<file path="config.mk">
export PLATFORM = asap7
export DESIGN_NAME = vector_result_skid_buffer_flat
export DESIGN_NICKNAME = d
export VERILOG_FILES = /design/src/rtl/vector_result_skid_buffer_if.sv /design/src/rtl/vector_result_skid_buffer.sv /design/src/flat_wrapper.sv
export SDC_FILE = /design/constraint.sdc
export NUM_CORES = 1
export LEC_CHECK = 0
export BUFFER_PORTS_ARGS = -buffer_cell BUFx2_ASAP7_75t_R
export CORE_MARGIN = 2
export CORE_UTILIZATION = 55
export CORNER = BC
export DETAILED_ROUTE_END_ITERATION = 12
export PLACE_DENSITY_LB_ADDON = 0.3
export REMOVE_ABC_BUFFERS = 1
export SYNTH_ARGS = -nofsm -noshare
export SYNTH_HDL_FRONTEND = slang
export SYNTH_SLANG_ARGS = --single-unit
</file>
<file path="constraint.sdc">
# times in ps, capacitances in fF
create_clock -name clk -period 389 [get_ports clk]
set_clock_uncertainty 20 [all_clocks]
set_input_delay 38.9 -clock clk [delete_from_list [all_inputs] [get_ports clk]]
set_output_delay 38.9 -clock clk [all_outputs]
set_load 0.5 [all_outputs]
</file>
<file path="src/rtl/vector_result_skid_buffer_if.sv">
// -----------------------------------------------------------------------------
// vector_result_skid_buffer_if
// Handshake bundle between the vector ALU (upstream), the result skid buffer,
// and the memory/writeback stage (downstream).
//
// Signals:
//   in_valid / in_ready        upstream handshake
//   in_result [LANES][DW]      lane results
//   in_comparison [LANES]      per-lane less-than flags
//   in_dest [DEST_WIDTH]       destination vector register index
//   in_wr_en                   register-file write enable
//   out_valid / out_ready      downstream handshake
//   out_result, out_comparison, out_dest, out_wr_en   head entry fields
//
// Modports:
//   slave  - the buffer's view (accepts from upstream, presents downstream)
//   master - the environment's view (drives upstream, consumes downstream)
// -----------------------------------------------------------------------------
interface vector_result_skid_buffer_if #(
  parameter int DATA_WIDTH = 8,
  parameter int LANES      = 6,
  parameter int DEST_WIDTH = 4
);
  logic                                in_valid;
  logic                                in_ready;
  logic [LANES-1:0][DATA_WIDTH-1:0]    in_result;
  logic [LANES-1:0]                    in_comparison;
  logic [DEST_WIDTH-1:0]               in_dest;
  logic                                in_wr_en;

  logic                                out_valid;
  logic                                out_ready;
  logic [LANES-1:0][DATA_WIDTH-1:0]    out_result;
  logic [LANES-1:0]                    out_comparison;
  logic [DEST_WIDTH-1:0]               out_dest;
  logic                                out_wr_en;

  modport slave (
    input  in_valid, in_result, in_comparison, in_dest, in_wr_en, out_ready,
    output in_ready, out_valid, out_result, out_comparison, out_dest, out_wr_en
  );

  modport master (
    output in_valid, in_result, in_comparison, in_dest, in_wr_en, out_ready,
    input  in_ready, out_valid, out_result, out_comparison, out_dest, out_wr_en
  );
endinterface

</file>
<file path="src/rtl/vector_result_skid_buffer.sv">
// -----------------------------------------------------------------------------
// vector_result_skid_buffer
// Two-entry skid buffer between the vector ALU and the memory/writeback stage.
// MAIN is the head entry presented downstream; SKID catches the one entry that
// upstream may push while the downstream stage is stalling. in_ready comes
// straight from a flop so no combinational path exists from out_ready to
// in_ready.
//
// Ports:
//   clk           clock, rising edge
//   rst           asynchronous active-high reset
//   flush         synchronous flush, discards every buffered entry
//   bus           vector_result_skid_buffer_if.slave handshake bundle
//   stall_cycles  (only with VEC_SKID_STATS_EN) saturating 16-bit count of
//                 cycles with out_valid=1 and out_ready=0; not cleared by flush
//
// Optional feature macro: VEC_SKID_STATS_EN
// -----------------------------------------------------------------------------
module vector_result_skid_buffer #(
  parameter int DATA_WIDTH = 8,
  parameter int LANES      = 6,
  parameter int DEST_WIDTH = 4
) (
  input  logic                         clk,
  input  logic                         rst,
  input  logic                         flush,
  vector_result_skid_buffer_if.slave   bus
`ifdef VEC_SKID_STATS_EN
  ,
  output logic [15:0]                  stall_cycles
`endif
);

  localparam logic [1:0] ST_EMPTY = 2'd0;
  localparam logic [1:0] ST_ONE   = 2'd1;
  localparam logic [1:0] ST_TWO   = 2'd2;

  typedef struct packed {
    logic [LANES-1:0][DATA_WIDTH-1:0] result;
    logic [LANES-1:0]                 comparison;
    logic [DEST_WIDTH-1:0]            dest;
    logic                             wr_en;
  } entry_t;

  logic [1:0] state, state_d;
  logic       in_ready_q;
  entry_t     main_q, skid_q, in_entry;
  logic       in_xfer, out_xfer, out_valid;
  logic       load_main_in, load_main_skid, load_skid;

  assign in_entry  = {bus.in_result, bus.in_comparison, bus.in_dest, bus.in_wr_en};
  assign out_valid = (state != ST_EMPTY);
  assign in_xfer   = bus.in_valid & in_ready_q;
  assign out_xfer  = out_valid & bus.out_ready;

  always_comb begin
    // NOTE: every signal written here gets a default first, so no path leaves
    // one unassigned and no latch is inferred.
    state_d        = state;
    load_main_in   = 1'b0;
    load_main_skid = 1'b0;
    load_skid      = 1'b0;
    if (flush) begin
      // Flush wins over everything; an input offered this cycle is dropped.
      state_d = ST_EMPTY;
    end else begin
      case (state)
        ST_EMPTY: begin
          if (in_xfer) begin
            load_main_in = 1'b1;
            state_d      = ST_ONE;
          end
        end
        ST_ONE: begin
          if (in_xfer && out_xfer) begin
            load_main_in = 1'b1;
          end else if (in_xfer) begin
            load_skid = 1'b1;
            state_d   = ST_TWO;
          end else if (out_xfer) begin
            state_d = ST_EMPTY;
          end
        end
        ST_TWO: begin
          // in_ready is low here, so in_valid cannot cause a transfer.
          if (bus.out_ready) begin
            load_main_skid = 1'b1;
            state_d        = ST_ONE;
          end
        end
        default: state_d = ST_EMPTY;
      endcase
    end
  end

  always_ff @(posedge clk or posedge rst) begin
    if (rst) begin
      // NOTE: the two data entries are reset too, because the out_* fields
      // must read 0 while reset is held, not just be marked invalid.
      state      <= ST_EMPTY;
      in_ready_q <= 1'b1;
      main_q     <= '0;
      skid_q     <= '0;
    end else begin
      // NOTE: non-blocking assignments so every flop samples pre-edge values.
      state      <= state_d;
      // Registered from the next state: ready whenever a slot will be free.
      in_ready_q <= (state_d != ST_TWO);
      if (load_main_in) begin
        main_q <= in_entry;
      end else if (load_main_skid) begin
        main_q <= skid_q;
      end
      if (load_skid) begin
        skid_q <= in_entry;
      end
    end
  end

  assign bus.in_ready  = in_ready_q;
  assign bus.out_valid = out_valid;
  assign {bus.out_result, bus.out_comparison, bus.out_dest, bus.out_wr_en} = main_q;

`ifdef VEC_SKID_STATS_EN
  always_ff @(posedge clk or posedge rst) begin
    if (rst) begin
      stall_cycles <= 16'd0;
    end else if (out_valid && !bus.out_ready && (stall_cycles != 16'hFFFF)) begin
      stall_cycles <= stall_cycles + 16'd1;
    end
  end
`endif

endmodule

</file>
<file path="src/flat_wrapper.sv">
// flat-port wrapper written by rule: the top's interface ports become plain ports
module vector_result_skid_buffer_flat 
#(
  parameter int DATA_WIDTH = 8,
  parameter int LANES      = 6,
  parameter int DEST_WIDTH = 4
)
  (clk, rst, flush, bus_in_valid, bus_in_result, bus_in_comparison, bus_in_dest, bus_in_wr_en, bus_out_ready, bus_in_ready, bus_out_valid, bus_out_result, bus_out_comparison, bus_out_dest, bus_out_wr_en);
  vector_result_skid_buffer_if #(.DATA_WIDTH(DATA_WIDTH), .LANES(LANES), .DEST_WIDTH(DEST_WIDTH)) bus_i ();
  input  logic clk;
  input  logic rst;
  input  logic flush;
  input wire logic [$bits(bus_i.in_valid)-1:0] bus_in_valid;
  input wire logic [$bits(bus_i.in_result)-1:0] bus_in_result;
  input wire logic [$bits(bus_i.in_comparison)-1:0] bus_in_comparison;
  input wire logic [$bits(bus_i.in_dest)-1:0] bus_in_dest;
  input wire logic [$bits(bus_i.in_wr_en)-1:0] bus_in_wr_en;
  input wire logic [$bits(bus_i.out_ready)-1:0] bus_out_ready;
  output wire logic [$bits(bus_i.in_ready)-1:0] bus_in_ready;
  output wire logic [$bits(bus_i.out_valid)-1:0] bus_out_valid;
  output wire logic [$bits(bus_i.out_result)-1:0] bus_out_result;
  output wire logic [$bits(bus_i.out_comparison)-1:0] bus_out_comparison;
  output wire logic [$bits(bus_i.out_dest)-1:0] bus_out_dest;
  output wire logic [$bits(bus_i.out_wr_en)-1:0] bus_out_wr_en;
  assign bus_i.in_valid = bus_in_valid;
  assign bus_i.in_result = bus_in_result;
  assign bus_i.in_comparison = bus_in_comparison;
  assign bus_i.in_dest = bus_in_dest;
  assign bus_i.in_wr_en = bus_in_wr_en;
  assign bus_i.out_ready = bus_out_ready;
  assign bus_in_ready = bus_i.in_ready;
  assign bus_out_valid = bus_i.out_valid;
  assign bus_out_result = bus_i.out_result;
  assign bus_out_comparison = bus_i.out_comparison;
  assign bus_out_dest = bus_i.out_dest;
  assign bus_out_wr_en = bus_i.out_wr_en;
  vector_result_skid_buffer #(.DATA_WIDTH(DATA_WIDTH), .LANES(LANES), .DEST_WIDTH(DEST_WIDTH)) u_core (.clk(clk), .rst(rst), .flush(flush), .bus(bus_i));
endmodule
</file>
==> out/results.md, run 1 <==
## Yosys
* mean area per synthesized cell: 0.167 um^2
* cell area after synthesis: 79.0 um^2
* number of synthesized register bits: 121
* main area contributors after synthesis: DFFASRHQNx1, AO221x1, OA21x2, NAND2x1, NOR2x1
* post-synthesis instance total: 473
* area share of the leading cell type in the synthesized netlist: 58.1%
* number of warnings reported in the yosys synthesis log: 1
* Cell variety after synth: 23
* library cell occupying the most area in the post-synthesis netlist: DFFASRHQNx1
* proportion of synthesized chip area in sequential cells: 58.1%

## Setup path
* Critical Setup Path Class: reg -> reg
* critical path cell sequence: OR2x6 -> OR5x2 -> BUFx6f -> NAND2x1 -> OA21x2 -> BUFx2
* Critical Path RT: 415 ps
* maximum single-stage delay on the critical path: 74 ps
* critical register-to-register path startpoint: u_core.state[0]$_DFF_PP0_
* CP Max Fanout: 42
* Arr. time, crit path: 329 ps
* kind of start point of the critical path: flop
* cell with the biggest individual delay on the critical path: OR5x2
* CP Capture Type: flop
* beginning of the critical path: u_core.state[0]$_DFF_PP0_

## Power
* highest ir drop seen on vdd: 7.05 mV
* Leakage Power: 54.1 nW
* total power density per cell area: 14300 mW/mm^2

## Timing
* Worst Hold Slack: 0.519 ps
* final clock period utilization by the worst path: 78.0%
* number of pins with negative max-slew slack in the final report: 0
* final count of negative-setup-slack endpoints: 0
* setup repair after global routing missed its margin: false
* clock period minus worst slack: 303 ps
* Slew @ Worst Pin: 144 ps
* remaining max-slew budget at the tightest pin: 54.9%
* final worst setup slack: 85.8 ps
* maximum operating frequency: 3300 MHz
* Final Hold Violating Endpoints: 0
* Setup TNS Final: 0 ps

## Global routing
* number of global-route vias before repair: 6075
* GR Util All Layers: 9.02%
* pin count of the biggest net entering global routing: 83
* global-route M4 utilization: 3.55%
* M3 capacity usage during global routing: 18.4%
* M2 track demand over resource: 19.0%
* first-pass GRT wire length: 3.05 mm
* most utilized layer in the global route result: M2
* final global-route overflow total: 0

## Die
* Initial Utilization: 57.3%
* area of the core region: 138 um^2
* # rows: 43
* Die Wd: 16.0 um
* DIE AREA: 255 um^2
* Boundary Pins: 125
* chip height: 16.0 um

## Placement
* post-placement worst setup slack: 115 ps
* cell area after placement: 93.9 um^2
* post-detail-place hpwl: 1.18 mm
* weighted congestion at the end of routability-driven global placement: 0.549
* Port-buffer cells: 124

## Detailed routing
* routed wire length on M4: 272 um
* wire length per cell: 1.96 um
* overall via count from detail_route: 6760
* post-detailed-route DRC marker count: 0
* detailed-routed wire length on M3: 1.05 mm
* average via count per standard cell: 6.45
* overall routed net length: 2.05 mm
* M2 wire length: 626 um
* iteration count of the initial detailed-routing pass: 4
* DRC marker count from the first detailed-route iteration: 253
* number of antenna-violating nets in the routed design: 0

## Clock network
* Post-CTS Repair Setup Buffers: 0
* cell at the root of the clock tree: BUFx4
* total number of H-tree levels: 4
* Max Root-Sink Buffers: 2
* insertion delay to the later sink of the worst-skew pair: 61 ps
* CTS Hold Bufs: 165
* Inserted Clock Buffers: 17
* clock slew at the register clock pins of the worst setup and hold paths: 11 ps
* clock tree from TritonCTS: done
* Clock Sinks: 121
* Post-CTS Resized: 0

## Final layout
* Synth-to-Final Area Change: 47.8%
* final core utilization: 84.6%
* Final Instance Area: 117 um^2
* Net count, final: 1013
* most used cells in the layout excluding fill and tap cells: BUFx2, DFFASRHQNx1, TIEHIx1
* most common cell after layout, fill and taps aside: BUFx2
* ratio of cells with drive above 1 in the final layout: 48.8%
* ant diodes: 0

## Job
* number of max-capacitance violations reported: 0

## Min path
* Min-Delay Startpoint: bus_in_result[1]
* worst hold-check path type: in -> reg

## Outcome
* status: finished, final reports clean

-- cells in the mapped netlist (all sizes together) --
library cell	count
AND2	2
AND3	3
AND5	1
AO21	4
AO221	56
AOI21	1
AOI211	3
BUF	31
DFFASRHQN	121
INV	65
NAND2	61
NOR2	57
NOR3	1
OA21	60
OA211	1
OR2	1
OR3	1
OR4	1
OR5	1
TIEHI	1
XNOR2	1
-- stage by stage --
step           cells  total power [mW]
3_5_place_dp     781             0.985
4_1_cts          978              1.64
3_3_place_gp     781             0.977
6_report        1048              1.67
2_1_floorplan    562             0.890
5_1_grt         1048              1.72
-- metal layers --
layer	share of wire, %	up-vias
M4	13	95
M5	4.6	0
M7	0	-
M6	0	0
M2	31	3597
M3	51	650
M1	-	2418
-- path summary, 6_finish.rpt --
path                            cells past startpoint                                        to  slack (ps)
max in group asynchronous                           5  u_core.bus.out_comparison[1]$_DFFE_PP0P_         224
worst min-delay path                                4      u_core.bus.out_result[1]$_DFFE_PP0P_         0.5
min in group asynchronous                           4             u_core.skid_q[18]$_DFFE_PP0P_           8
worst max-delay path                                6             u_core.skid_q[57]$_DFFE_PP0P_          86
worst min register to register                      2             u_core.skid_q[32]$_DFFE_PP0P_          29
worst max register to register                      6             u_core.skid_q[57]$_DFFE_PP0P_          86
-- power by group --
part	total, mW	switching [mW]	leakage (nW)	internal, mW
clock	0.576	0.191	5.22	0.385
combinational	0.440	0.171	34.4	0.268
sequential	0.655	0.0774	14.5	0.578
total	1.67	0.439	54.1	1.23
-- flip-flops by register name, indices dropped and copies added (netlist names) --
name,count
u_core.bus.out_result,48
u_core.state,2
u_core.bus.out_wr_en,1
u_core.skid_q,59
u_core.bus.out_dest,4
u_core.bus.in_ready,1
u_core.bus.out_comparison,6
-- area by class of cell --
type,count,area (um^2)
timing repair buffer,368,27.2
sequential,121,45.9
clock inverter,3,0.233
fill,516,21.2
tie,121,5.29
inverter,65,2.86
multi-input combinational,255,27.3
clock buffer,29,5.41
tap,86,2.51
-- worst max-delay path: cells and delay by family (launching register included) --
family / cells / cell delay, ps
AO/OA/AOI/OAI: 1 / 18
AND/OR/NAND/NOR: 3 / 121
flip-flops: 1 / 56
buffers and inverters: 2 / 50
-- kinds of logic after synthesis --
group           share of synthesized area (%)
other cells                            0.0554
flops                                    58.1
compound gates                           19.5
simple gates                             14.8
xor+xnor                                0.203
buf+inv                                  7.35
Note: power is estimated with default switching activity, not from simulation.
==> run 2: changes to the inputs <==
Clock period 389 ps to 285 ps, I/O delays scaled along.
==> out/results.md, run 2 (synthesis gave the netlist of run 1 again) <==
## Outcome
* status: finished, final reports clean, unchanged

## Die
* Boundary Pins: 125, unchanged
* area of the core region: 138 um^2, unchanged
* chip height: 16.0 um, unchanged
* DIE AREA: 255 um^2, unchanged
* # rows: 43, unchanged
* Initial Utilization: 57.3%, unchanged
* Die Wd: 16.0 um, unchanged

## Timing
* number of pins with negative max-slew slack in the final report: 0, unchanged
* remaining max-slew budget at the tightest pin: 64.4%, was 54.9%
* setup repair after global routing missed its margin: false, unchanged
* final clock period utilization by the worst path: 95.0%, was 78.0%
* Worst Hold Slack: 1.67 ps, was 0.519 ps
* final count of negative-setup-slack endpoints: 0, unchanged
* maximum operating frequency: 3690 MHz, was 3300 MHz
* Final Hold Violating Endpoints: 0, unchanged
* clock period minus worst slack: 271 ps, was 303 ps
* Slew @ Worst Pin: 114 ps, was 144 ps

## Placement
* cell area after placement: 94.7 um^2, was 93.9 um^2
* number of cells in the design after placement: 788, was 781
* Port-buffer cells: 124, unchanged
* post-detail-place hpwl: 1.22 mm, was 1.18 mm
* weighted congestion at the end of routability-driven global placement: 0.552, was 0.549

## Clock network
* clock slew at the register clock pins of the worst setup and hold paths: 11 ps, about the same
* insertion delay to the later sink of the worst-skew pair: 60 ps, was 61 ps
* Max Root-Sink Buffers: 2, unchanged
* Post-CTS Resized: 0, unchanged
* Clock Sinks: 121, unchanged
* cell at the root of the clock tree: BUFx4, unchanged
* total number of H-tree levels: 4, unchanged
* clock tree from TritonCTS: done, unchanged
* Post-CTS Repair Setup Buffers: 0, unchanged
* Inserted Clock Buffers: 17, unchanged

## Setup path
* CP Max Fanout: 31, was 42
* critical path cell sequence: OR2x6 -> OR5x2 -> BUFx6f -> NAND2x1 -> OA21x2 -> BUFx2, unchanged
* maximum single-stage delay on the critical path: 59 ps, was 74 ps
* critical register-to-register path startpoint: u_core.state[0]$_DFF_PP0_, unchanged
* Arr. time, crit path: 296 ps, was 329 ps
* kind of start point of the critical path: flop, unchanged
* CP Capture Type: flop, unchanged
* Critical Setup Path Class: reg -> reg, unchanged
* beginning of the critical path: u_core.state[0]$_DFF_PP0_, unchanged
* cell with the biggest individual delay on the critical path: OR5x2, unchanged
* Critical Path RT: 310 ps, was 415 ps

## Power
* Clk network pwr share: 32.5%, was 34.5%
* relative contribution of sequential cells to total power: 40.0%, was 39.2%
* Leakage Power: 56.0 nW, was 54.1 nW
* Switching Share: 27.4%, was 26.3%
* internal cell power: 1.63 mW, was 1.23 mW
* logic gate share of total power: 27.4%, was 26.3%
* highest ir drop seen on vdd: 8.55 mV, was 7.05 mV
* Net Sw Power: 613 uW, was 439 uW
* total power density per cell area: 18800 mW/mm^2, was 14300 mW/mm^2

## Global routing
* first-pass GRT wire length: 3.04 mm, was 3.05 mm
* pin count of the biggest net entering global routing: 63, was 83
* number of global-route vias before repair: 5972, was 6075
* final global-route overflow total: 0, unchanged
* GR Util All Layers: 9.01%, was 9.02%

## Detailed routing
* iteration count of the initial detailed-routing pass: 8, was 4
* average via count per standard cell: 6.44, was 6.45
* number of antenna-violating nets in the routed design: 0, unchanged
* DRC marker count from the first detailed-route iteration: 224, was 253
* post-detailed-route DRC marker count: 0, unchanged
* routed wire length on M4: 310 um, was 272 um
* M2 wire length: 633 um, was 626 um
* detailed-routed wire length on M3: 1.13 mm, was 1.05 mm
* wire length per cell: 2.02 um, was 1.96 um
* overall via count from detail_route: 6972, was 6760
* overall routed net length: 2.19 mm, was 2.05 mm

## Final layout
* count of non-filler cells in the finished layout: 1082, was 1048
* ratio of cells with drive above 1 in the final layout: 50.5%, was 48.8%
* filler cell count: 455, was 516
* Synth-to-Final Area Change: 50.7%, was 47.8%
* Final Instance Area: 119 um^2, was 117 um^2
* most common cell after layout, fill and taps aside: BUFx2, unchanged
* final core utilization: 86.3%, was 84.6%
* most used cells in the layout excluding fill and tap cells: BUFx2, DFFASRHQNx1, TIEHIx1, unchanged
* combined flip-flop and latch cell area: 45.9 um^2, unchanged
* ant diodes: 0, unchanged
* flip-flop count of the largest register, all copies and words added: 59, unchanged
* Net count, final: 1047, was 1013
* footprint of the multi-input gates: 27.3 um^2, unchanged
* Top reg by flops: u_core.skid_q, unchanged

## Min path
* Min-Delay Startpoint: bus_in_result[46], was bus_in_result[1]
* worst hold-check path type: in -> reg, unchanged

## Job
* number of max-capacitance violations reported: 0, unchanged

-- run 2: final timing paths --
path | slack (ps) | cells after the start | to
min | 2 | 5 | u_core.bus.out_result[46]$_DFFE_PP0P_
min reg2reg | 29 | 2 | u_core.skid_q[32]$_DFFE_PP0P_
min in group asynchronous | 9 | 5 | u_core.skid_q[27]$_DFFE_PP0P_
max reg2reg | 14 | 6 | u_core.skid_q[1]$_DFFE_PP0P_
max in group asynchronous | 163 | 6 | u_core.bus.out_comparison[5]$_DFFE_PP0P_
max | 14 | 6 | u_core.skid_q[1]$_DFFE_PP0P_
-- run 2: layout make-up --
type,count,area share (%)
Tie cell,121,4.45
Timing Repair Buffer,402,25.2
Multi-Input combinational cell,255,23.0
Sequential cell,121,38.5
Clock buffer,27,4.06
Inverter,65,2.40
Clock inverter,5,0.319
Tap cell,86,2.11
-- run 2: power by group through the flow --
| stage | registers [mW] | clock network (mW) | logic (mW) |
|---|---|---|---|
| after floorplan | 0.896 | 0 | 0.318 |
| final | 0.898 | 0.729 | 0.615 |
| after CTS | 0.893 | 0.728 | 0.561 |
| after global routing | 0.903 | 0.751 | 0.643 |
| after global placement | 0.900 | 0 | 0.436 |
| after detailed placement | 0.902 | 0 | 0.445 |
-- run 2: worst max-delay path: cells and delay by family, from the launching register on --
family / cells / cell delay, ps
flip-flops: 1 / 56
AO/OA/AOI/OAI: 1 / 18
AND/OR/NAND/NOR: 3 / 105
buffers and inverters: 2 / 41
-- run 2: through the flow --
stage	TNS, ps	worst slack [ps]	power, mW
after global routing	0	15.2	2.30
after floorplan	-13699	-175	1.21
after global placement	0	45.4	1.34
after CTS	0	24.9	2.18
after detailed placement	0	41.3	1.35
final	0	14.3	2.24
-- run 2: layer usage --
metal	vias up	global-route usage, %	share of wire [%]
M2	3624	19.3	29
M6	2	0	0
M3	731	17.8	52
M1	2486	-	-
M4	127	3.76	14
M7	-	0	0.14
M5	2	3.42	5.0
-- run 2: what timing repair did --
| action | in CTS | in global routing |
|---|---|---|
| endpoints found under the setup margin | 0 | 0 |
| hold buffers | 166 | 96 |
| hold endpoints to repair | 152 | 142 |
